## config.mk

```make
export PLATFORM = ihp-sg13g2
export DESIGN_NAME = dfe
export DESIGN_NICKNAME = d
export VERILOG_FILES = /design/src/rtl/dfe_pkg.sv /design/src/rtl/pam4_slicer.sv /design/src/rtl/dfe.sv
export SDC_FILE = /design/constraint.sdc
export NUM_CORES = 1
export LEC_CHECK = 0
export ABC_AREA = 1
export BUFFER_PORTS_ARGS = -buffer_cell sg13g2_buf_2
export CAP_MARGIN = 20
export CORE_AREA = 20 20 83 86
export CTS_CLUSTER_SIZE = 6
export DETAILED_ROUTE_END_ITERATION = 6
export DIE_AREA = 0 0 103 106
export PLACE_DENSITY = 0.31
export SETUP_SLACK_MARGIN = 0.4
export SLEW_MARGIN = 40
export SYNTH_ARGS = -nofsm -noshare
export SYNTH_HDL_FRONTEND = slang
export SYNTH_SLANG_ARGS = --single-unit
```

## constraint.sdc

```tcl
create_clock -name clk -period 0.8 [get_ports clk]
set_input_delay 0.08 -clock clk [delete_from_list [all_inputs] [get_ports clk]]
set_output_delay 0.08 -clock clk [all_outputs]
set_load 0.005 [all_outputs]
```

## src/rtl/dfe_pkg.sv

```systemverilog
// Shared constants and helpers for the PAM-4 decision-feedback equalizer:
// ideal levels, slicer thresholds, Q0.8 tap weights and the saturate helper.
package dfe_pkg;

  localparam int H_FRAC_BITS = 8;
  localparam int MAX_TAPS    = 4;

  // Unsigned Q0.8 post-cursor weights, H[1] is the most recent decision's tap.
  localparam logic [7:0] H_TAPS [1:MAX_TAPS] = '{8'd128, 8'd64, 8'd32, 8'd16};

  localparam int THR_MID = 0;

  function automatic int level_outer(input int s);
    return (3 * s) / 2;
  endfunction

  function automatic int level_inner(input int s);
    return s / 2;
  endfunction

  function automatic int thr_hi(input int s);
    return s;
  endfunction

  function automatic int thr_lo(input int s);
    return -s;
  endfunction

  // Clamp a signed value into the two's-complement range of the given width.
  function automatic int saturate(input int value, input int width);
    int hi;
    int lo;
    hi = (1 << (width - 1)) - 1;
    lo = -(1 << (width - 1));
    if (value > hi)      return hi;
    else if (value < lo) return lo;
    else                 return value;
  endfunction

endpackage

```

## src/rtl/pam4_slicer.sv

```systemverilog
// Combinational PAM-4 slicer: maps an equalized sample to the nearest
// ideal level at thresholds -S, 0, +S.
module pam4_slicer
  import dfe_pkg::*;
#(
  parameter int SIGNAL_RESOLUTION = 8,
  parameter int SYMBOL_SEPERATION = 56
) (
  input  logic signed [SIGNAL_RESOLUTION-1:0] eq_i,
  output logic signed [SIGNAL_RESOLUTION-1:0] level_o
);

  localparam int S = SYMBOL_SEPERATION;

  always_comb begin
    // NOTE: every branch assigns level_o, so no latch is inferred.
    if (int'(eq_i) >= thr_hi(S))
      level_o = SIGNAL_RESOLUTION'(level_outer(S));
    else if (int'(eq_i) >= THR_MID)
      level_o = SIGNAL_RESOLUTION'(level_inner(S));
    else if (int'(eq_i) >= thr_lo(S))
      level_o = SIGNAL_RESOLUTION'(-level_inner(S));
    else
      level_o = SIGNAL_RESOLUTION'(-level_outer(S));
  end

endmodule

```

## src/rtl/dfe.sv

```systemverilog
// PAM-4 decision-feedback equalizer. Feedback taps are built only when
// DFE_FEEDBACK_EN is defined; otherwise this is a registered slicer.
module dfe
  import dfe_pkg::*;
#(
  parameter int PULSE_RESPONSE_LENGTH = 2,
  parameter int SIGNAL_RESOLUTION     = 8,
  parameter int SYMBOL_SEPERATION     = 56
) (
  input  logic                                clk,
  input  logic                                rstn,
  input  logic signed [SIGNAL_RESOLUTION-1:0] signal_in,
  input  logic                                signal_in_valid,
  output logic signed [SIGNAL_RESOLUTION-1:0] signal_out,
  output logic                                signal_out_valid
);

  localparam int N  = SIGNAL_RESOLUTION;
  localparam int SW = N + 9 + $clog2(PULSE_RESPONSE_LENGTH);

  logic signed [SW-1:0] fb;
  logic signed [SW:0]   eq_ext;
  logic signed [N-1:0]  eq_sat;
  logic signed [N-1:0]  decision;
  logic signed [N-1:0]  signal_out_q;
  logic                 valid_q;

`ifdef DFE_FEEDBACK_EN
  localparam int TAPS = PULSE_RESPONSE_LENGTH - 1;

  if (TAPS > 0) begin : g_feedback
    // hist_q[0] holds d[1], the most recent decision.
    logic signed [N-1:0]  hist_q [TAPS];
    logic signed [SW-1:0] acc;
    logic signed [SW-1:0] h_ext;
    logic signed [SW-1:0] d_ext;

    always_comb begin
      acc   = '0;
      h_ext = '0;
      d_ext = '0;
      for (int k = 0; k < TAPS; k++) begin
        h_ext = SW'($signed({1'b0, H_TAPS[k+1]}));
        d_ext = SW'(hist_q[k]);
        acc   = acc + h_ext * d_ext;
      end
      fb = acc >>> H_FRAC_BITS;
    end

    // NOTE: the history is a handful of flops feeding the multipliers, and it
    // must read as zero right after reset, so every entry is reset here.
    always_ff @(posedge clk or posedge rstn) begin
      if (rstn) begin
        for (int k = 0; k < TAPS; k++) hist_q[k] <= '0;
      end else if (signal_in_valid) begin
        hist_q[0] <= decision;
        for (int k = 1; k < TAPS; k++) hist_q[k] <= hist_q[k-1];
      end
    end
  end else begin : g_no_taps
    assign fb = '0;
  end
`else
  assign fb = '0;
`endif

  assign eq_ext = (SW+1)'(signal_in) - (SW+1)'(fb);
  assign eq_sat = N'(saturate(int'(eq_ext), N));

  pam4_slicer #(
    .SIGNAL_RESOLUTION (SIGNAL_RESOLUTION),
    .SYMBOL_SEPERATION (SYMBOL_SEPERATION)
  ) u_slicer (
    .eq_i    (eq_sat),
    .level_o (decision)
  );

  // NOTE: registers use non-blocking assignments so all flops update together.
  always_ff @(posedge clk or posedge rstn) begin
    if (rstn) begin
      signal_out_q <= '0;
      valid_q      <= 1'b0;
    end else begin
      valid_q <= signal_in_valid;
      if (signal_in_valid) signal_out_q <= decision;
    end
  end

  assign signal_out       = signal_out_q;
  assign signal_out_valid = valid_q;

endmodule

```

==> results of run 1 <==
[state kept, by name, indices dropped and copies added (netlist names)]
signal,cells
signal_out,5
signal_out_valid,1
[power by group through the flow]
stage	Sequential (mW)	Combinational (mW)	Clock (mW)
floorplan	0.425	0.0273	0
global route	0.423	0.0935	0.162
detailed placement	0.425	0.0671	0
global placement	0.425	0.0665	0
CTS	0.421	0.0776	0.148
finish	0.421	0.0818	0.140
[cell families (layout without fill, tap and decap cells)]
| group | Yosys count | in the layout | share of synthesized area [%] |
|---|---|---|---|
| DFF | 6 | 6 | 58.27 |
| other | 1 | 2 | 1.439 |
| buffers and inverters | 10 | 29 | 13.67 |
| and+or+nand+nor | 12 | 12 | 20.14 |
| AOI/OAI and AO/OA | 3 | 3 | 6.475 |
[cells in the mapped netlist]
| master | n | area (sq um) |
|---|---|---|
| nor2_1 | 2 | 14.52 |
| nand2_1 | 5 | 36.29 |
| nor2b_1 | 1 | 9.072 |
| tielo | 1 | 7.258 |
| buf_1 | 3 | 21.77 |
| nand3b_1 | 1 | 12.70 |
| o21ai_1 | 1 | 9.072 |
| dfrbpq_1 | 6 | 293.9 |
| inv_2 | 2 | 14.52 |
| inv_1 | 4 | 21.77 |
| nand2b_1 | 1 | 9.072 |
| nand2_2 | 1 | 10.89 |
| a21oi_1 | 1 | 9.072 |
| a21oi_2 | 1 | 14.52 |
| nand3_1 | 1 | 9.072 |
| inv_4 | 1 | 10.89 |
[cell type report]
cell class	count	share of cell area [%]
inverters	7	7.323
flip-flops and latches	6	41.16
repair buffers	19	24.75
clock buffers	3	3.788
multi-input cells	15	20.96
tie cells	2	2.020
[what timing repair did]
| item | CTS | global route |
|---|---|---|
| setup buffers | 5 | 0 |
| endpoints found under the setup margin | 10 | 12 |
| resized for setup | 3 | 4 |
| pin swaps | 3 | 2 |
[cells in the final DEF (no fill, tap or decap), drive strengths merged]
cell type / count
tielo: 2
nor2: 2
nand3: 1
nand2b: 1
a21oi: 2
dfrbpq: 6
nor2b: 1
o21ai: 1
nand2: 6
inv: 7
buf: 22
nand3b: 1
[per-layer routing]
layer,routed length (um),part of all wire (%)
Metal2,439,39
Metal3,687,61
Metal4,0,0
Metal5,0,0
[per-stage QoR]
step           hold WS (ns)  area, sq um  std cells  power [mW]
2_1_floorplan        0.1122        515.3         33      0.4523
3_3_place_gp         0.2262        620.5         44      0.4917
3_5_place_dp         0.2261        620.5         44      0.4917
4_1_cts             0.07288        691.3         52      0.6467
5_1_grt             0.06745        718.5         52      0.6783
6_report            0.07860        718.5         52      0.6437
[path summary, 6_finish.rpt]
path | start | endpoint | slack [ns] | cells after the start
worst max register to register | signal_out[5] | signal_out[5] | 0.32 | 3
worst min register to register | signal_out[2] | signal_out[2] | 0.34 | 2
worst max-delay path | signal_out[5] | signal_out[7] | 0.31 | 1
min in group asynchronous | rstn | signal_out[5] | 0.26 | 2
worst min-delay path | signal_in_valid | signal_out_valid | 0.08 | 1
max in group asynchronous | rstn | signal_out[4] | 0.51 | 2
==> out/metrics.yaml, run 1 <==
timing:
  period_share_pct: 61.26
  relSlewSlack_pct: 93.39
  clock_skew_ns: 0
  hold_viol_final: 0
  fin_crit_ns: 0.4901
  drv_slew: 0
  drv_fanout: 0
  rsz0062_at_grt: "yes"
  finalSetupViolCount: 0
  fin_ws_ns: 0.3099
  clock.fmax_mhz: 2040
  tightest_slew_ns: 0.1658
  fin_tns_setup_ns: 0
die:
  fp.dieW_um: 103
  core_sq_um: 3774
  well_tap_count: 0
  die_area_sq_um: 10920
  io-pin-count: 20
  floorplan.initialDensity_pct: 13.37
  fp-row-count: 16
  die_y_um: 106
global_route:
  overflow: 0
  grt_usage_pct: 1.647
  use_metal4_pct: 0
  metal3_usage_pct: 3.325
  grt_busiest_layer: "Metal3"
  grt_max_degree: 7
  grt_pass1_wl_um: 1749
  antenna_found_initial: 0
  grt_use_metal2_pct: 3.218
  grt_pass1_vias: 274
clocking:
  tritoncts: "built"
  numCtsBuffers: 3
  cts_root_buf: "buf_2"
  cts_buffer_depth: 2
  clock_latency_ns: 0.14
  ctsHoldBuffers: 0
  h-tree-depth: 1
  clock_sinks: 6
  clk_pin_slew_worst_paths_ns: 0.04
status:
  outcome: "completed"
finish:
  antennaDiodeCount: 0
  fin_util_pct: 19.04
  nets: 65
  seqCellArea_sq_um: 295.7
  multi_input_area_sq_um: 150.6
  n_fill_cell: 280
  areaGrowthSynthToFinish_pct: 42.45
  layout-drive-gt1-share_pct: 53.85
hold_path:
  hold_path.class: "input port to register"
route:
  final_antenna_net_count: 0
  vias_per_cell: 4.308
  wire_per_inst_um: 21.67
  drc: 0
  routed_wirelength_um: 1127
  num_vias: 224
  firstDrtPassIters: 2
  initialDrtViolationCount: 18
logic_synthesis:
  synth_seq_area_share_pct: 58.27
  yosysUniqueCellTypes: 16
  synthCells: 32
  ys_seq_elements: 6
  synth_area_sq_um: 504.4
  syn_area_per_cell_sq_um: 15.76
  yosys_warnings: 1
run:
  maxCapViolations: 0
critical_path:
  path_buf_inv: 1
  critical-path-max-stage-delay_ns: 0.19
  crit_path_start_kind: "register"
  crit_type: "register to primary output"
  crit_fanout: 3
  critPathTopFamily: "flip-flops"
  cp_cell_sequence: "buf_2"
  setup.worst_path.end_class: "primary output"
  cp.required_ns: 0.72
  cpMaxStageDelayCell: "dfrbpq_2"
  arrival_ns: 0.41
placement:
  pre_cts_ws_ns: 0.2270
  place.gp.congestion: 0.4894
  hpwl_um: 936.1
  io_buffers: 14
pwr:
  ir_worst_vdd_mv: 2.857
  power.density_nw_per_um2: 895.9
  internal_power_mw: 0.5325
  switching_share_pct: 17.24
  p_comb_share_pct: 12.7
  pwr-share-clk_pct: 21.8
  p_leak_nw: 193.2
  seqPwrFrac_pct: 65.5
  netSwitchingPower_mw: 0.1110
Power figures use the tool's default switching activity.
==> run 2, diff against run 1 <==
--- a/config.mk
+++ b/config.mk
@@ -5,14 +5,14 @@
 export SDC_FILE = /design/constraint.sdc
 export NUM_CORES = 1
 export LEC_CHECK = 0
-export ABC_AREA = 1
+export ABC_AREA = 0
 export BUFFER_PORTS_ARGS = -buffer_cell sg13g2_buf_2
 export CAP_MARGIN = 20
 export CORE_AREA = 20 20 83 86
 export CTS_CLUSTER_SIZE = 6
 export DETAILED_ROUTE_END_ITERATION = 6
 export DIE_AREA = 0 0 103 106
-export PLACE_DENSITY = 0.31
+export PLACE_DENSITY = 0.3
 export SETUP_SLACK_MARGIN = 0.4
 export SLEW_MARGIN = 40
 export SYNTH_ARGS = -nofsm -noshare
==> run 2 against run 1 <==
Synthesized cell count is 19% lower; combinational power about the same; via count decreased by 0.89%; clock power about the same; maximum frequency down 1.1%; critical path depth stayed put; worst setup slack got worse by 0.0054 ns; cell count decreased by 13%; critical endpoint is now signal_out[5]; global-route usage is essentially flat; sequential share of layout area rose by 1.7 points.
==> out/metrics.yaml, run 2 <==
status:
  outcome: "completed"
route:
  initialDrtViolationCount: 17
  vias_per_cell: 4.933
  wire_per_inst_um: 24.80
  final_antenna_net_count: 0
  num_vias: 222
  drc: 0
  routed_wirelength_um: 1116
  firstDrtPassIters: 2
global_route:
  grt_max_degree: 7
  grt_usage_pct: 1.599
  overflow: 0
  antenna_found_initial: 0
  grt_pass1_wl_um: 1699
  grt_pass1_vias: 275
timing:
  period_share_pct: 61.94
  drv_fanout: 0
  relSlewSlack_pct: 93.07
  fin_tns_setup_ns: 0
  drv_slew: 0
  hold_viol_final: 0
  finalSetupViolCount: 0
  tightest_slew_ns: 0.1739
  clock.fmax_mhz: 2018
  fin_crit_ns: 0.4955
  clock_skew_ns: 0
  rsz0062_at_grt: "yes"
critical_path:
  critPathTopFamily: "flip-flops"
  cpMaxStageDelayCell: "dfrbpq_2"
  cp_cell_sequence: "buf_2"
  critical-path-max-stage-delay_ns: 0.20
  reg2reg_depth: 2
  rrSetupSlack_ns: 0.34
  arrival_ns: 0.42
  crit_fanout: 3
  cp.required_ns: 0.72
  crit_type: "register to primary output"
  path_buf_inv: 1
  crit_path_start_kind: "register"
  setup.worst_path.end_class: "primary output"
  critical_path_depth: 1
clocking:
  h-tree-depth: 1
  clk_pin_slew_worst_paths_ns: 0.04
  ctsHoldBuffers: 0
  clock_latency_ns: 0.14
  numCtsBuffers: 3
  clock_sinks: 6
  tritoncts: "built"
  cts_root_buf: "buf_2"
  cts_buffer_depth: 2
logic_synthesis:
  yosys-top-cells-area: "dfrbpq_1, buf_1, inv_1"
  synth_top_cell_by_area: "dfrbpq_1"
  synthCells: 26
  synth_seq_area_share_pct: 62.55
  yosys_warnings: 1
  synth_most_common_cell: "dfrbpq_1"
  synthTopCellsByCount: "dfrbpq_1, inv_1, buf_1"
  synth_area_sq_um: 469.9
  ys_seq_elements: 6
  yosysUniqueCellTypes: 14
  syn_area_per_cell_sq_um: 18.07
  synthFlopType: "dfrbpq_1"
  synth_top_area_share_pct: 62.55
pwr:
  power.total_mw: 0.6453
  ir_worst_vdd_mv: 2.189
  p_leak_nw: 195.4
  power.density_nw_per_um2: 928.6
hold_path:
  hold_path.class: "input port to register"
  hold_depth: 1
finish:
  antennaDiodeCount: 0
  layout-drive-gt1-share_pct: 55.56
  fin_util_pct: 18.41
  nets: 58
  final_cell_mix: "buf_2, inv_1, dfrbpq_1"
  final_common_cell: "buf_2"
  largest_reg_flops: 5
  areaGrowthSynthToFinish_pct: 47.88
die:
  die_area_sq_um: 10920
  well_tap_count: 0
  fp-row-count: 16
  core_sq_um: 3774
  die_y_um: 106
  floorplan.initialDensity_pct: 12.45
  fp.dieW_um: 103
  io-pin-count: 20
placement:
  io_buffers: 14
  hpwl_um: 937
  place.gp.congestion: 0.5232
run:
  maxCapViolations: 0
run 2: through the flow:
| step | worst slack, ns | instances | cell area (sq um) | hold slack (ns) |
|---|---|---|---|---|
| 4_1_cts | 0.2971 | 45 | 678.6 | 0.04482 |
| 3_3_place_gp | 0.1282 | 39 | 589.7 | 0.2025 |
| 3_5_place_dp | 0.1377 | 39 | 589.7 | 0.1960 |
| 6_report | 0.3045 | 45 | 694.9 | 0.05105 |
| 2_1_floorplan | 0.2744 | 27 | 477.2 | 0.1122 |
| 5_1_grt | 0.2736 | 45 | 694.9 | 0.04108 |
run 2: path summary, 6_finish.rpt:
check / start / end
min in group asynchronous: rstn / signal_out[3]
worst min register to register: signal_out[3] / signal_out[3]
worst max-delay path: signal_out[5] / signal_out[5]
max in group asynchronous: rstn / signal_out_valid
worst min-delay path: signal_in_valid / signal_out_valid
worst max register to register: signal_out[6] / signal_out[6]
run 2: per-layer routing:
metal / share of wire [%] / routed length (um) / vias to the layer above / GRT usage (%)
Metal2: 28 / 318 / 100 / 2.023
Metal5: 0 / 0 / - / 0
Metal1: - / - / 122 / -
Metal3: 72 / 798 / 0 / 4.016
Metal4: 0 / 0 / 0 / 0
run 2: layout make-up:
cell class	count	area, sq um
fill	279	3079
sequential	6	297.6
timing repair buffer	18	196.0
multi-input combinational	12	137.9
clock buffer	3	27.22
inverter	4	21.77
tie	2	14.52
run 2: what timing repair did:
item                                    4_1_cts  5_1_grt
endpoints found under the setup margin       11       12
resized for setup                             4        5
pin swaps                                     2        1
setup buffers                                 3        0
run 2: report_power, final:
| group | internal, mW | switching (mW) | total [mW] |
|---|---|---|---|
| registers | 0.418 | 0.00736 | 0.426 |
| logic | 0.0498 | 0.0323 | 0.0821 |
| clock network | 0.0735 | 0.0639 | 0.138 |
| total | 0.542 | 0.104 | 0.645 |
run 2: cell families (layout without fill, tap and decap cells):
logic type,after synthesis,in the layout,synth area share [%]
flops,6,6,62.55
simple gates,7,7,12.36
other cells,1,2,1.545
buf+inv,7,25,9.267
mux,1,1,4.247
compound gates,4,4,10.03
